File: config.mk
export PLATFORM = asap7
export DESIGN_NAME = bldc_commutator
export DESIGN_NICKNAME = d
export VERILOG_FILES = /design/src/rtl/bldc_pkg.sv /design/src/rtl/bldc_commutator_deadtime.sv /design/src/rtl/bldc_commutator.sv
export SDC_FILE = /design/constraint.sdc
export NUM_CORES = 1
export LEC_CHECK = 0
export BUFFER_PORTS_ARGS = -buffer_cell BUFx2_ASAP7_75t_R
export CAP_MARGIN = 20
export CORE_MARGIN = 1
export CORE_UTILIZATION = 50
export CORNER = WC
export CTS_CLUSTER_SIZE = 25
export DETAILED_ROUTE_END_ITERATION = 7
export PLACE_DENSITY = 0.69
export SYNTH_ARGS = -nofsm -noshare
export SYNTH_HDL_FRONTEND = slang
export SYNTH_SLANG_ARGS = --single-unit
File: constraint.sdc
# times in ps, capacitances in fF
create_clock -name CLK -period 1250 [get_ports CLK]
set_input_delay 250 -clock CLK [delete_from_list [all_inputs] [get_ports CLK]]
set_output_delay 250 -clock CLK [all_outputs]
set_load 2 [all_outputs]
File: src/rtl/bldc_pkg.sv
// -----------------------------------------------------------------------------
// bldc_pkg
// Shared definitions for the six-step BLDC commutator:
//   - phase drive request encoding (OFF / HIGH / LOW)
//   - phase identifiers A/B/C
//   - hall code -> sector table, sector -> (high phase, low phase) tables
//   - invalid hall codes and small helper functions
// -----------------------------------------------------------------------------
package bldc_pkg;

    typedef enum logic [1:0] {
        PH_OFF  = 2'b00,
        PH_HIGH = 2'b01,
        PH_LOW  = 2'b10
    } phase_t;

    localparam logic [1:0] PHASE_A = 2'd0;
    localparam logic [1:0] PHASE_B = 2'd1;
    localparam logic [1:0] PHASE_C = 2'd2;

    localparam logic [2:0] HALL_FAULT_LO = 3'b000;
    localparam logic [2:0] HALL_FAULT_HI = 3'b111;

    // Indexed by hall code {hall3,hall2,hall1}; fault codes map to 0 but are never used.
    localparam logic [2:0] HALL_TO_SECTOR [0:7] = '{
        3'd0, 3'd5, 3'd3, 3'd4, 3'd1, 3'd0, 3'd2, 3'd0
    };

    // Forward-direction roles per sector; entries 6 and 7 are unreachable padding.
    localparam logic [1:0] SECTOR_HIGH [0:7] = '{
        PHASE_A, PHASE_A, PHASE_B, PHASE_B, PHASE_C, PHASE_C, PHASE_A, PHASE_A
    };
    localparam logic [1:0] SECTOR_LOW [0:7] = '{
        PHASE_B, PHASE_C, PHASE_C, PHASE_A, PHASE_A, PHASE_B, PHASE_A, PHASE_A
    };

    function automatic logic is_hall_fault(input logic [2:0] code);
        return (code == HALL_FAULT_LO) || (code == HALL_FAULT_HI);
    endfunction

    // (new - old) mod 6 for sectors in 0..5
    function automatic logic [2:0] sector_delta(input logic [2:0] new_s, input logic [2:0] old_s);
        logic [3:0] w_sum;
        w_sum = {1'b0, new_s} + 4'd6 - {1'b0, old_s};
        if (w_sum >= 4'd6) begin
            w_sum = w_sum - 4'd6;
        end
        return w_sum[2:0];
    endfunction

    // Request for one phase; rev swaps the high/low roles within the sector.
    function automatic logic [1:0] phase_request(input logic [1:0] ph, input logic [1:0] hi,
                                                 input logic [1:0] lo, input logic rev,
                                                 input logic off);
        logic [1:0] w_req;
        w_req = PH_OFF;
        if (!off) begin
            if (ph == hi) begin
                w_req = rev ? PH_LOW : PH_HIGH;
            end else if (ph == lo) begin
                w_req = rev ? PH_HIGH : PH_LOW;
            end
        end
        return w_req;
    endfunction

endpackage

File: src/rtl/bldc_commutator_deadtime.sv
// -----------------------------------------------------------------------------
// bldc_deadtime
// Per-phase gate driver with dead-time insertion.
//   CLK      : system clock
//   reset_n  : asynchronous active-low reset, gates off
//   request  : phase request (PH_OFF / PH_HIGH / PH_LOW)
//   pwm_in   : PWM applied to INH while the phase is HIGH
//   INH, INL : registered gate drives, never both 1
// Any request change forces both gates off for DEADTIME cycles before the new
// request is applied; a change to OFF is applied at once.
// -----------------------------------------------------------------------------
module bldc_deadtime
    import bldc_pkg::*;
#(
    parameter int DEADTIME = 16
) (
    input  logic       CLK,
    input  logic       reset_n,
    input  logic [1:0] request,
    input  logic       pwm_in,
    output logic       INH,
    output logic       INL
);

    localparam int                CNT_W   = $clog2(DEADTIME + 1);
    localparam logic [CNT_W-1:0]  DT_LOAD = CNT_W'(DEADTIME);
    localparam logic [CNT_W-1:0]  CNT_ONE = CNT_W'(1);

    logic [1:0]       r_req_prev;
    logic [1:0]       r_applied;
    logic [CNT_W-1:0] r_cnt;
    logic             r_inh;
    logic             r_inl;

    logic [1:0]       w_applied_next;
    logic [CNT_W-1:0] w_cnt_next;

    // A single applied state drives both gates, so INH and INL cannot overlap.
    always_comb begin
        w_applied_next = r_applied;
        w_cnt_next     = r_cnt;
        if (request != r_req_prev) begin
            w_applied_next = PH_OFF;
            w_cnt_next     = (request == PH_OFF) ? '0 : DT_LOAD;
        end else if (r_cnt != '0) begin
            w_cnt_next = r_cnt - CNT_ONE;
            if (r_cnt == CNT_ONE) begin
                w_applied_next = request;
            end
        end
    end

    always_ff @(posedge CLK or negedge reset_n) begin
        if (!reset_n) begin
            r_req_prev <= PH_OFF;
            r_applied  <= PH_OFF;
            r_cnt      <= '0;
            r_inh      <= 1'b0;
            r_inl      <= 1'b0;
        end else begin
            r_req_prev <= request;
            r_applied  <= w_applied_next;
            r_cnt      <= w_cnt_next;
            r_inh      <= (w_applied_next == PH_HIGH) & pwm_in;
            r_inl      <= (w_applied_next == PH_LOW);
        end
    end

    assign INH = r_inh;
    assign INL = r_inl;

endmodule

File: src/rtl/bldc_commutator.sv
// -----------------------------------------------------------------------------
// bldc_commutator
// Six-step BLDC commutation: hall synchroniser + stability filter, sector
// decode, hall-step position, fault/skip/stall flags and dead-timed gates.
//   CLK, reset_n          : 32 MHz clock, asynchronous active-low reset
//   enable                : 1 = drive gates, 0 = all gates off
//   hall[2:0]             : raw asynchronous hall sensors {hall3,hall2,hall1}
//   pwm_in, dir           : PWM for the high side, 0 = forward / 1 = reverse
//   INHA..INLC            : registered active-high gate drives
//   hall_state, sector    : last accepted hall code and its sector 0..5
//   hall_fault, hall_skip : invalid code accepted / one-cycle sector-jump pulse
//   stalled               : no sector change for STALL_TIMEOUT cycles
//   position[23:0]        : signed hall-step count
// -----------------------------------------------------------------------------
module bldc_commutator
    import bldc_pkg::*;
#(
    parameter int DEADTIME      = 16,
    parameter int HALL_FILTER   = 4,
    parameter int STALL_TIMEOUT = 3_200_000
) (
    input  logic        CLK,
    input  logic        reset_n,
    input  logic        enable,
    input  logic [2:0]  hall,
    input  logic        pwm_in,
    input  logic        dir,
    output logic        INHA,
    output logic        INLA,
    output logic        INHB,
    output logic        INLB,
    output logic        INHC,
    output logic        INLC,
    output logic [2:0]  hall_state,
    output logic [2:0]  sector,
    output logic        hall_fault,
    output logic        hall_skip,
    output logic        stalled,
    output logic [23:0] position
);

    localparam int               RUN_W   = $clog2(HALL_FILTER + 1);
    localparam logic [RUN_W-1:0] RUN_MAX = RUN_W'(HALL_FILTER);
    localparam logic [RUN_W-1:0] RUN_ONE = RUN_W'(1);
    localparam int               STL_W   = $clog2(STALL_TIMEOUT + 1);
    localparam logic [STL_W-1:0] STL_MAX = STL_W'(STALL_TIMEOUT);
    localparam logic [STL_W-1:0] STL_ONE = STL_W'(1);

    logic [2:0]        r_hall_sync_p0;
    logic [2:0]        r_hall_sync_p1;
    logic [2:0]        r_hall_prev;
    logic [RUN_W-1:0]  r_run;
    logic [2:0]        r_hall_state;
    logic [2:0]        r_sector;
    logic              r_hall_fault;
    logic              r_hall_skip;
    logic signed [23:0] r_position;
    logic [STL_W-1:0]  r_stall_cnt;

    logic [RUN_W-1:0]  w_run_next;
    logic              w_stable;
    logic [2:0]        w_cand;
    logic              w_cand_fault;
    logic [2:0]        w_new_sector;
    logic [2:0]        w_delta;
    logic              w_sector_change;
    logic              w_force_off;
    logic [1:0]        w_hi;
    logic [1:0]        w_lo;
    logic [1:0]        w_req_a;
    logic [1:0]        w_req_b;
    logic [1:0]        w_req_c;

    // ---- stage p0/p1: two-flop synchroniser on the asynchronous hall pins ----
    always_ff @(posedge CLK or negedge reset_n) begin
        if (!reset_n) begin
            r_hall_sync_p0 <= 3'b000;
            r_hall_sync_p1 <= 3'b000;
        end else begin
            r_hall_sync_p0 <= hall;
            r_hall_sync_p1 <= r_hall_sync_p0;
        end
    end

    // ---- filter: run length of identical synchronised samples, saturating ----
    assign w_cand     = r_hall_sync_p1;
    assign w_run_next = (w_cand != r_hall_prev) ? RUN_ONE :
                        (r_run == RUN_MAX)      ? r_run   : r_run + RUN_ONE;
    // Re-accepting the current code every stable cycle is harmless: delta is 0.
    assign w_stable   = (w_run_next == RUN_MAX);

    always_ff @(posedge CLK or negedge reset_n) begin
        if (!reset_n) begin
            r_hall_prev <= 3'b000;
            r_run       <= '0;
        end else begin
            r_hall_prev <= w_cand;
            r_run       <= w_run_next;
        end
    end

    // ---- decode: sector, position, fault/skip flags, stall counter ----
    assign w_cand_fault    = is_hall_fault(w_cand);
    assign w_new_sector    = HALL_TO_SECTOR[w_cand];
    assign w_delta         = sector_delta(w_new_sector, r_sector);
    assign w_sector_change = w_stable && !w_cand_fault && (w_new_sector != r_sector);

    always_ff @(posedge CLK or negedge reset_n) begin
        if (!reset_n) begin
            r_hall_state <= 3'b000;
            r_sector     <= 3'd0;
            r_hall_fault <= 1'b0;
            r_hall_skip  <= 1'b0;
            r_position   <= '0;
        end else begin
            r_hall_skip <= 1'b0;
            if (w_stable) begin
                r_hall_state <= w_cand;
                if (w_cand_fault) begin
                    r_hall_fault <= 1'b1;
                end else begin
                    r_hall_fault <= 1'b0;
                    r_sector     <= w_new_sector;
                    case (w_delta)
                        3'd1:             r_position <= r_position + 24'sd1;
                        3'd5:             r_position <= r_position - 24'sd1;
                        3'd2, 3'd3, 3'd4: r_hall_skip <= 1'b1;
                        default:          ;
                    endcase
                end
            end
        end
    end

    always_ff @(posedge CLK or negedge reset_n) begin
        if (!reset_n) begin
            r_stall_cnt <= '0;
        end else if (w_sector_change) begin
            r_stall_cnt <= '0;
        end else if (r_stall_cnt != STL_MAX) begin
            r_stall_cnt <= r_stall_cnt + STL_ONE;
        end
    end

    // ---- phase requests and dead-timed gate drivers ----
    // hall_state still holds its 000 reset value until the first code is
    // accepted, so the bridge also stays off before any valid hall reading.
    assign w_force_off = !enable || r_hall_fault || is_hall_fault(r_hall_state);
    assign w_hi        = SECTOR_HIGH[r_sector];
    assign w_lo        = SECTOR_LOW[r_sector];
    assign w_req_a     = phase_request(PHASE_A, w_hi, w_lo, dir, w_force_off);
    assign w_req_b     = phase_request(PHASE_B, w_hi, w_lo, dir, w_force_off);
    assign w_req_c     = phase_request(PHASE_C, w_hi, w_lo, dir, w_force_off);

    bldc_deadtime #(.DEADTIME(DEADTIME)) u_dt_a (
        .CLK(CLK), .reset_n(reset_n), .request(w_req_a), .pwm_in(pwm_in), .INH(INHA), .INL(INLA)
    );
    bldc_deadtime #(.DEADTIME(DEADTIME)) u_dt_b (
        .CLK(CLK), .reset_n(reset_n), .request(w_req_b), .pwm_in(pwm_in), .INH(INHB), .INL(INLB)
    );
    bldc_deadtime #(.DEADTIME(DEADTIME)) u_dt_c (
        .CLK(CLK), .reset_n(reset_n), .request(w_req_c), .pwm_in(pwm_in), .INH(INHC), .INL(INLC)
    );

    assign hall_state = r_hall_state;
    assign sector     = r_sector;
    assign hall_fault = r_hall_fault;
    assign hall_skip  = r_hall_skip;
    assign stalled    = (r_stall_cnt == STL_MAX);
    assign position   = r_position;

endmodule
# After elaboration in Yosys (flattened, before gate mapping)
# Memory sizes are Yosys's and may differ from the RTL's.
# Cells that the tools add are included.
dict set report totals {
  in_bits 8
  elab_cells 147
  memories 3
  reg_bits 99
  rom_bits 56
}
# memory depth word_bits rd rd_clocked_by_memory_dff wr line_no
set memory_table {}
lappend memory_table {{(name not given)} 8 3 1 0 0 bldc_commutator.sv:104} ;# assign w_new_sector = HALL_TO_SECTOR[w_cand];
lappend memory_table {{(name not given)} 8 2 1 0 0 bldc_commutator.sv:150} ;# assign w_lo = SECTOR_LOW[r_sector];
lappend memory_table {{(name not given)} 8 2 1 0 0 bldc_commutator.sv:149} ;# assign w_hi = SECTOR_HIGH[r_sector];
dict set report op_classes {
  n_lt_le_gt_ge 3
  eq_ne 29
  muxes 45
  add_sub_neg 10
  bitwise 6
  reduce_logical 26
}
# cell count
set ops {}
lappend ops {{2-bit 2-to-1 mux} 24}
lappend ops {{24-bit one-hot mux with 2 select lines} 1}
lappend ops {{5-bit 2-to-1 mux} 9}
lappend ops {{22-bit 2-to-1 mux} 2}
lappend ops {{24-bit by 2-bit adder with 24-bit output, second input constant} 1}
lappend ops {{24-bit by 2-bit subtractor with 24-bit output, second input constant} 1}
lappend ops {{22-bit by 1-bit adder with 22-bit output, second input constant} 1}
lappend ops {{22-bit equality test, second input constant} 1}
lappend ops {{22-bit inequality test, second input constant} 1}
lappend ops {{3-bit equality test, second input constant} 6}
lappend ops {{5-bit by 1-bit equality test with 1-bit output, second input constant} 3}
lappend ops {{3-bit 2-to-1 mux} 5}
lappend ops {{5-bit nonzero test} 3}
lappend ops {{5-bit by 1-bit subtractor with 5-bit output, second input constant} 3}
lappend ops {{2-bit zero test} 5}
lappend ops {{2-bit nonzero test} 5}
lappend ops {{4-bit >= comparator, second input constant} 2}
lappend ops {{3-bit NOT with 4-bit output} 2}
lappend ops {{2-bit by 1-bit equality test with 1-bit output, second input constant} 3}
lappend ops {{2-bit equality test, second input constant} 3}
lappend ops {{3-bit by 2-bit equality test with 1-bit output, second input constant} 2}
lappend ops {{3-bit zero test} 2}
lappend ops {{2-bit inequality test} 3}
lappend ops {{3-bit inequality test} 2}
lappend ops {{other kinds (17)} 29}

# Longest topological paths before layout
# Gate-level depths: netlist (run 1).
dict set report logic_depth {
  ltp_word 13
  mapped_depth 23
  ltp_nobuf 17
}

# Cells and area by module
# From an unflattened synthesis (run 1), not the netlist that was laid out.
dict set report hier_totals {
  cells_unflattened 662
  area_unflattened_um2 92.437
}
# module area_per_inst_um2 seq_area_each_um2 cells_per_inst instances
set modules_own_cells {}
lappend modules_own_cells {bldc_commutator 66.762 25.019 497 1}
lappend modules_own_cells {bldc_deadtime 8.558 4.170 55 3}

# Worst setup path after synthesis (run 1)
# No wires, ideal clock.
dict set report synth_path {
  path_kind {flip-flop to flip-flop}
  from {reg r_sector[1], in the netlist sector[1]}
  to {reg r_position[18], in the netlist position[18]}
  path_slack_ps 178.0
  path_stages_with_launch 22
  synth_period_minus_slack_ps 1072.0
  arrival_ps 1037.4
  path_cell_list {DFFASRHQNx1 BUFx3 INVx2 OA21x2 FAx1 INVx1 AO31x2 NAND2x1 OA33x2 AO21x1 BUFx6f INVx2 BUFx3 BUFx2 FAx1 AND4x1 OR4x1 AO22x1 OA31x2 OR3x1 AO21x1 XNOR2x2}
}
dict set report synth_between {
  elab_chain_cells 6
  word_cells_on_any_way 9
  cone_classes {add/sub (2); order compare (1); eq/ne (2); mux (2); reduce/logical (2)}
}
# item line_no
set synth_lines {}
lappend synth_lines {{start, declared} bldc_commutator.sv:54} ;# logic [2:0] r_sector;
lappend synth_lines {{start signal, assigned} bldc_commutator.sv:123} ;# r_sector <= w_new_sector;
lappend synth_lines {{4-bit by 3-bit subtractor with 4-bit output (*)} bldc_pkg.sv:44} ;# w_sum = {1'b0, new_s} + 4'd6 - {1'b0, old_s};
lappend synth_lines {{4-bit by 3-bit >= comparator with 1-bit output / 3-bit subtractor (equally long branches)} {bldc_pkg.sv:45, bldc_pkg.sv:46}}
lappend synth_lines {{3-bit 2-to-1 mux (*)} bldc_pkg.sv:45} ;# if (w_sum >= 4'd6) begin
lappend synth_lines {{3-bit equality test / 3-bit by 1-bit equality test with 1-bit output (equally long branches)} bldc_commutator.sv:124} ;# case (w_delta)
lappend synth_lines {{2-bit nonzero test (no line)} n/a}
lappend synth_lines {{3-bit AND reduction (no line)} n/a}
lappend synth_lines {{end signal, assigned} bldc_commutator.sv:125} ;# 3'd1: r_position <= r_position + 24'sd1;
lappend synth_lines {{end signal, assigned} bldc_commutator.sv:126} ;# 3'd5: r_position <= r_position - 24'sd1;
lappend synth_lines {{end, declared} bldc_commutator.sv:57} ;# logic signed [23:0] r_position;
# Every way passes the cells marked *; elsewhere a longest branch is shown, timed or not.
# A chain may end at the register's enable or synchronous reset.

# Worst setup path after layout (run 1)
dict set report layout_path {
  from {reg r_sector[2], in the netlist sector[2]}
  to {reg r_position[10], in the netlist position[10]}
}
# Same word-level chain as after synthesis.

==> out/results.tsv, run 1 <==
metric	value	unit
outcome	finished clean	
slew_violations	0	
grt_max_degree	68	
start_util	0.5126	
vias_per_cell	7.424	
place.gp.congestion	0.5834	
ys_seq_area_frac	0.3787	
grt_use_m3	0.1766	
num-fill-cells	1025	
holdBufCountCts	0	
period_share	0.8415	
cp_data_required_time	1317	ps
initialDrtViolationCount	231	
use_m2	0.1918	
synth_area_leaders	DFFASRHQNx1 38%, AND3x1 6.0%, XNOR2x2 5.8%, NAND2x1 4.1%, AND4x1 3.6%	
hpwl	1.301	mm
cp_data_arrival_time	1119	ps
io_buffer_count	46	
grt_pass1_vias	6432	
fp.dieH	16.08	um
most-common-layout-cells	99 x DFFASRHQNx1, 99 x TIEHIx1, 76 x INVx1, 68 x AND3x1, 54 x BUFx2	
ant_nets	0	
fp.dieArea	258.5	um2
grt_overflow_total	0	
cellLeakagePower	1204	nW
grt_usage	0.08418	
diodes	0	
yosysTopAreaCellShare	0.3787	
m4_usage	0.01928	
cts-htree-levels	3	
synth_cells	731	
syn_area	99.10	um2
rows	51	
clkLatencyLatePin	96	ps
max_slew_margin	0.1474	
rsz0062_at_grt	no	
cts_sinks	99	
critPathKind	reg -> reg	
synth_ff_type	DFFASRHQNx1	
place_ws	210.5	ps
cp-start-kind	register	
wl_per_cell	1.920	um
layout-drive-gt1-share	0.2711	
async_reset_ff_frac	1.000	
avgSynthCellArea	0.1356	um2
grt_pass1_wl	2.955	mm
setup.worst_path.end_class	register	
yosysWarnings	1	
synth_largest_area_cell	DFFASRHQNx1	
drt-pass1-iter-count	4	
setup_ws	198.1	ps
finalHoldViolCount	0	
io_pins	47	
synth.distinct_cells	44	
vias	7001	
finalSetupViolCount	0	
seq_area	37.53	um2
drcViolationCount	0	
critPathMaxFanout	13	
min_path_type	reg -> reg	
tritoncts	built	
skew	7.462	ps
grt.busiest_layer	M2	
path_clk_slew	43	ps
power.density	2167	nW/um2
ctsRootBufferMaster	BUFx4	
clockBufferDepth	2	
nNetsFinal	848	
wl	1.811	mm
period_needed	1052	ps
core	193.3	um2
dieWidth	16.08	um
multi_input_area	53.19	um2
maxCapViolCount	0	
worst_pin_slew	272.8	ps
fmax	950.7	MHz
ctsResizeCount	0	
cts_buffers	9	
setup_tns	0	ps
ys_ff_latch	99	
postCtsSetupBuffers	0	
area_delta_synth_final	8.107	%
vdd_drop_max	0.0008248	V
-- metrics by stage --
step                      area (um2)  hold WS (ps)  total power, mW    util  instances
after floorplan                103.4         67.23           0.1845       -        829
after global placement         105.6         67.37           0.1907  0.5462        929
after detailed placement       105.6         67.78           0.1933  0.5462        929
after CTS                      107.1         67.07           0.2323  0.5541        943
after global routing           107.1         68.69           0.2413  0.5541        943
final                          107.1         66.63           0.2321  0.5541        943
-- cell type report --
cell class,count,share of cell area
clock buffers,13,0.01347
multi-input cells,494,0.4965
tie cells,99,0.04042
inverters,82,0.03429
well taps,102,0.02776
flip-flops and latches,99,0.3503
repair buffers,53,0.03634
clock inverters,1,0.0009526
-- layer usage --
layer,up-vias,wire length (um)
M7,-,0
M2,3922,677
M5,0,44
M1,2632,-
M3,404,932
M6,0,0
M4,43,158
-- cell usage after synthesis, types with 2 or more instances --
cell type / instances
AOI21x1: 15
INVx2: 6
AND4x1: 35
AO221x1: 4
BUFx3: 2
AND5x1: 11
AND2x2: 35
NOR3x1: 5
AOI221x1: 2
INVx1: 76
AND3x1: 68
NOR2x1: 33
OAI21x1: 16
BUFx4f: 2
OR2x2: 16
BUFx2: 45
OR5x1: 5
OR4x1: 18
OA31x2: 3
OA33x2: 2
BUFx6f: 5
DFFASRHQNx1: 99
AO31x2: 3
AOI22x1: 5
NAND2x1: 47
FAx1: 2
XOR2x2: 9
AO32x1: 6
OAI22x1: 5
XNOR2x2: 36
OA21x2: 31
NAND3x1: 4
OR3x1: 23
OA211x2: 15
AO21x1: 33
-- worst max-delay path: stages, from the launching register on --
cell	delay, ps
DFFASRHQNx1	158
INVx2	63
FAx1	131
INVx1	42
AO31x2	49
NAND2x1	14
OA33x2	93
AO21x2	56
INVx2	17
FAx1	51
AND4x1	46
OR4x1	57
AO22x1	59
OAI22x1	44
XNOR2x2	65
AND2x2	31
XNOR2x2	43
-- registers in the layout, summed over array words and instances (netlist names), 5 cells and up --
name,flops
position,24
r_stall_cnt,22
u_dt_a.r_cnt,5
u_dt_b.r_cnt,5
u_dt_c.r_cnt,5
-- cell families (layout without fill, tap and decap cells) --
group	Yosys count	count (layout)	share of synthesized area
fa+ha+maj	3	3	0.005444
flops	99	99	0.3787
simple gates	301	301	0.2869
compound gates	144	144	0.1696
other cells	1	99	0.0004414
buf+inv	137	149	0.08430
xor+xnor	46	46	0.07459
-- report_power, final --
group	switching, mW	total (mW)	leakage [nW]	internal [mW]
Clock	0.0231	0.0397	26.0	0.0165
Sequential	0.0147	0.0849	202	0.0700
Combinational	0.0557	0.108	975	0.0509
-- final timing paths --
| kind | start | endpoint | slack [ps] | cells after the start |
|---|---|---|---|---|
| worst min register to register | r_hall_sync_p0[2] | r_hall_sync_p1[2] | 67 | 1 |
| worst max register to register | sector[2] | position[10] | 198 | 16 |
| worst max-delay path | sector[2] | position[10] | 198 | 16 |
| min in group asynchronous | reset_n | u_dt_b.r_cnt[3] | 189 | 1 |
| worst min-delay path | r_hall_sync_p0[2] | r_hall_sync_p1[2] | 67 | 1 |
| max in group asynchronous | reset_n | position[4] | 810 | 2 |
No activity file was read; power rests on OpenSTA's default activity.
==> run 2, diff against run 1 <==
clock period = 1070 ps   (was 1250 ps; I/O delays follow)
==> run 2 against run 1 <==
Net effect:
- global-route usage is 0.24 points higher
- clock power is 29% higher
- critical path depth stayed put
- largest power group unchanged
- cell count is 0.53% higher
- utilization is 0.37 points higher
- fmax is 5.8% higher
- total power is 19% higher
- routed wire length is 2.4% higher
- sequential cell count stayed put
- clock-buffer cell count is 1 lower
- first-iteration DRC count is 0.43% lower
- via count is 0.97% higher
==> out/results.tsv, run 2 (synthesis results as in run 1) <==
metric	value	unit
outcome	finished clean	
setup.worst_path.end_class	register	
power.density	2562	nW/um2
finalHoldViolCount	0	
cts_sinks	99	
dieWidth	16.08	um
grt_max_degree	68	
clockBufferDepth	2	
nNetsFinal	851	
io_buffer_count	46	
finalSetupViolCount	0	
cts_buffers	9	
fp.dieArea	258.5	um2
power.internal	0.1630	mW
area_delta_synth_final	8.827	%
reg2reg_to	position[10]	
worst_pin_slew	258.4	ps
vias	7069	
grt_pass1_wl	3.036	mm
wl_per_cell	1.956	um
drcViolationCount	0	
power_frac_seq	0.355	
slew_violations	0	
fmax	1006	MHz
initialDrtViolationCount	230	
path_clk_slew	44	ps
holdBufCountCts	0	
tritoncts	built	
grt_usage	0.08659	
drt-pass1-iter-count	4	
swShare	0.4056	
hold_path_depth	1	
cp_data_required_time	1139	ps
r2r_slack	76	ps
io_pins	47	
reg2reg_depth	16	
cts-htree-levels	3	
rsz0062_at_grt	no	
setup_tns	0	ps
largest_register_ffs	24	
setup_ws	76.07	ps
clkLatencyLatePin	99	ps
grt_overflow_total	0	
vias_per_cell	7.457	
layout-drive-gt1-share	0.2754	
maxCapViolCount	0	
ant_nets	0	
hp-start	r_hall_sync_p0[0]	
cp-start-kind	register	
cellLeakagePower	1214	nW
wl	1.854	mm
start_util	0.5126	
hpwl	1.325	mm
ctsRootBufferMaster	BUFx4	
diodes	0	
total_power	0.2763	mW
vdd_drop_max	0.0009637	V
grt_pass1_vias	6427	
clkPwrFrac	0.186	
period_share	0.9289	
cp_data_arrival_time	1063	ps
rows	51	
ctsResizeCount	0	
fp.dieH	16.08	um
r2r_start	sector[1]	
whs_endpoint	r_hall_sync_p1[0]	
skew	8.655	ps
core	193.3	um2
p_switching	0.1121	mW
place.gp.congestion	0.6140	
postCtsSetupBuffers	0	
period_needed	993.9	ps
min_path_type	reg -> reg	
critPathKind	reg -> reg	
combinationalPowerShare	0.459	
most-common-layout-cells	99 x DFFASRHQNx1, 99 x TIEHIx1, 76 x INVx1, 68 x AND3x1, 55 x BUFx2	
place_ws	95.94	ps
max_slew_margin	0.1924	
critPathMaxFanout	20	
==> run 2: changes by cell type in the layout (fill, tap and decap cells not counted) <==
cell          delta
INVx3            +2
BUFx8            +1
BUFx2            +1
CKINVDCx5p33     +1
==> run 2: worst max-delay path by stage <==
| stage | start | cells past startpoint | end |
|---|---|---|---|
| finish | sector[1] | 16 | position[10] |
| global route | sector[1] | 16 | position[10] |
| CTS | r_hall_sync_p1[0] | 16 | position[10] |
| detailed placement | r_hall_sync_p1[0] | 16 | position[10] |
| global placement | sector[1] | 16 | position[10] |
| floorplan | sector[1] | 21 | position[18] |
==> run 2: final cells by class <==
class,count,area (um2)
fillers,995,85.48
multi-input cells,494,53.19
flip-flops and latches,99,37.53
tie cells,99,4.330
repair buffers,56,4.112
inverters,82,3.674
well taps,102,2.974
clock buffers,12,1.473
clock inverters,4,0.5686
==> run 2: routing by layer <==
metal	global-route usage	routed length, um	up-vias
M1	-	-	2641
M2	0.2008	681	3918
M3	0.1784	967	453
M4	0.02289	165	57
M5	0.01922	39	0
M6	0	0	0
M7	0	0	-
==> run 2: per-stage QoR <==
stage	std cells	area (um2)	utilization	hold slack, ps
finish	948	107.8	0.5578	61.86
global route	948	107.8	0.5578	65.28
CTS	948	107.8	0.5578	61.60
detailed placement	932	105.8	0.5473	67.79
global placement	932	105.8	0.5473	67.48
floorplan	829	103.4	-	67.23
==> run 2: power groups by stage <==
stage               clock, mW  sequential, mW  combinational [mW]
floorplan                   0          0.0947               0.121
global placement            0          0.0994               0.124
detailed placement          0           0.100               0.125
CTS                    0.0524          0.0981               0.126
global route           0.0550          0.0996               0.133
finish                 0.0513          0.0982               0.127
==> run 2: worst max-delay path, stage by stage, from the launching register on <==
cell         delay, ps
DFFASRHQNx1         99
BUFx2               79
NOR2x1              45
AO32x1              56
AO22x2              52
OA21x2              57
OA33x2             103
AO21x2              56
INVx2               18
FAx1                49
AND4x1              46
OR4x1               58
AO22x1              57
OAI22x1             43
XNOR2x2             66
AND2x2              31
XNOR2x2             43
==> run 3, diff against run 2 <==
clock period = 940 ps   (was 1070 ps; I/O delays follow)
==> run 3 against run 2 <==
Net effect:
- design area increased by 0.30%
- critical path type unchanged
- first-iteration DRC count decreased by 43%
- hold slack lost 4.2 ps
- sequential share of layout area down 0.10 points
- largest cell class unchanged
==> out/results.tsv, run 3 (synthesis results as in run 1) <==
metric	value	unit
outcome	finished clean	
finalSetupViolCount	0	
vdd_drop_max	0.001100	V
power.internal	0.1819	mW
seq_area	37.53	um2
clkPwrFrac	0.179	
critPathKind	reg -> reg	
multi_input_area	53.20	um2
swShare	0.4161	
drcViolationCount	0	
maxCapViolCount	0	
min_path_type	reg -> reg	
grt_pass1_wl	2.998	mm
rows	51	
power_frac_seq	0.354	
grt_max_degree	57	
m3_length	962	um
cp_data_required_time	1013	ps
path_clk_slew	49	ps
grt_overflow_total	0	
p_switching	0.1305	mW
wl	1.841	mm
total_power	0.3137	mW
slowest_stage	DFFASRHQNx1	
wl_per_cell	1.936	um
ant_nets	0	
nNetsFinal	854	
tritoncts	built	
max_slew_margin	0.2647	
m4_length	148	um
ctsRootBufferMaster	BUFx4	
rsz0062_at_grt	no	
dieWidth	16.08	um
initialDrtViolationCount	131	
vias_per_cell	7.386	
slew_violations	0	
wl_m2	695	um
num-fill-cells	970	
period_share	0.9671	
worst_pin_slew	235.3	ps
area_delta_synth_final	9.151	%
critPathMaxFanout	10	
drt-pass1-iter-count	4	
most-common-layout-cells	99 x DFFASRHQNx1, 99 x TIEHIx1, 76 x INVx1, 68 x AND3x1, 52 x BUFx2	
skew	9.213	ps
io_pins	47	
clkLatencyLatePin	100	ps
cellLeakagePower	1222	nW
largest_register_ffs	24	
finish.utilization	0.5595	
clockBufferDepth	2	
cp_data_arrival_time	982	ps
place.gp.congestion	0.5759	
io_buffer_count	46	
cp-start-kind	register	
combinationalPowerShare	0.467	
vias	7024	
cts_sinks	99	
start_util	0.5126	
worstPathCellList	INVx4, OA21x2, FAx1, INVx1, AO31x2, NAND2x1, OA33x2, AO21x2, INVx4, FAx1, AND4x1, OR4x1, AO22x2, OA31x2, OR3x1, AO21x1, XNOR2x2	
crit_family	compound AO/OA/AOI/OAI gates	
grt_pass1_vias	6389	
cts_buffers	9	
setup.worst_path.end_class	register	
cts-htree-levels	3	
fp.dieH	16.08	um
fmax	1100	MHz
finalHoldViolCount	0	
cp.buffers_inverters	3	
critical-path-max-stage-delay	118	ps
core	193.3	um2
power.density	2900	nW/um2
diodes	0	
grt_usage	0.08622	
fp.dieArea	258.5	um2
period_needed	909.1	ps
hpwl	1.317	mm
layout-drive-gt1-share	0.2792	
postCtsSetupBuffers	0	
## run 3: changes by cell type in the layout (fill, tap and decap cells not counted)
cell | before | now
BUFx3 | 0 | 6
INVx4 | 0 | 2
BUFx2 | 55 | 52
BUFx10 | 1 | 0
AO22x1 | 1 | 0
INVx5 | 1 | 0
INVx3 | 2 | 3
INVx2 | 6 | 3
AO22x2 | 1 | 2
INVx6 | 0 | 1
INVx8 | 0 | 2
BUFx8 | 2 | 1
## run 3: final cells by class
cell class | count | share of cell area
Timing Repair Buffer | 59 | 0.04084
Inverter | 82 | 0.03464
Clock inverter | 6 | 0.008087
Clock buffer | 10 | 0.01011
Tap cell | 102 | 0.02750
Sequential cell | 99 | 0.3469
Multi-Input combinational cell | 494 | 0.4918
Tie cell | 99 | 0.04003
## run 3: layer usage
metal  vias to the layer above  track usage  share of wire
M7                           -            0              0
M6                           0            0              0
M5                           0      0.01813          0.018
M4                          36      0.02244          0.080
M3                         387       0.1821           0.52
M2                        3955       0.1956           0.38
M1                        2646            -              -
## run 3: repair_timing
item | CTS | global route
endpoints found under the setup margin | 0 | 2
hold buffers | 0 | 0
resized for setup | 0 | 1
## run 3: final timing paths
kind	depth (start not counted)	endpoint	slack, ps	start
min reg2reg	1	r_hall_sync_p1[0]	58	r_hall_sync_p0[0]
max	17	position[18]	31	sector[1]
max in group asynchronous	2	position[11]	610	reset_n
min in group asynchronous	1	u_dt_b.r_cnt[3]	120	reset_n
max reg2reg	17	position[18]	31	sector[1]
min	1	r_hall_sync_p1[0]	58	r_hall_sync_p0[0]
## run 3: power groups by stage
| stage | combinational [mW] | sequential, mW | clock [mW] |
|---|---|---|---|
| 2_1_floorplan | 0.139 | 0.108 | 0 |
| 6_report | 0.146 | 0.111 | 0.0562 |
| 3_3_place_gp | 0.143 | 0.113 | 0 |
| 3_5_place_dp | 0.145 | 0.113 | 0 |
| 4_1_cts | 0.146 | 0.111 | 0.0576 |
| 5_1_grt | 0.153 | 0.113 | 0.0604 |
## run 3: stage by stage
step / hold WS, ps / instance area, um2 / TNS (ps) / worst slack, ps / std cells
floorplan: 67.23 / 103.8 / -197.1 / -51.49 / 829
global placement: 67.35 / 106.2 / 0 / 41.40 / 935
detailed placement: 68.18 / 106.2 / 0 / 30.71 / 935
CTS: 59.50 / 108.2 / 0 / 22.26 / 951
global route: 63.53 / 108.2 / 0 / 9.146 / 951
finish: 57.68 / 108.2 / 0 / 30.95 / 951
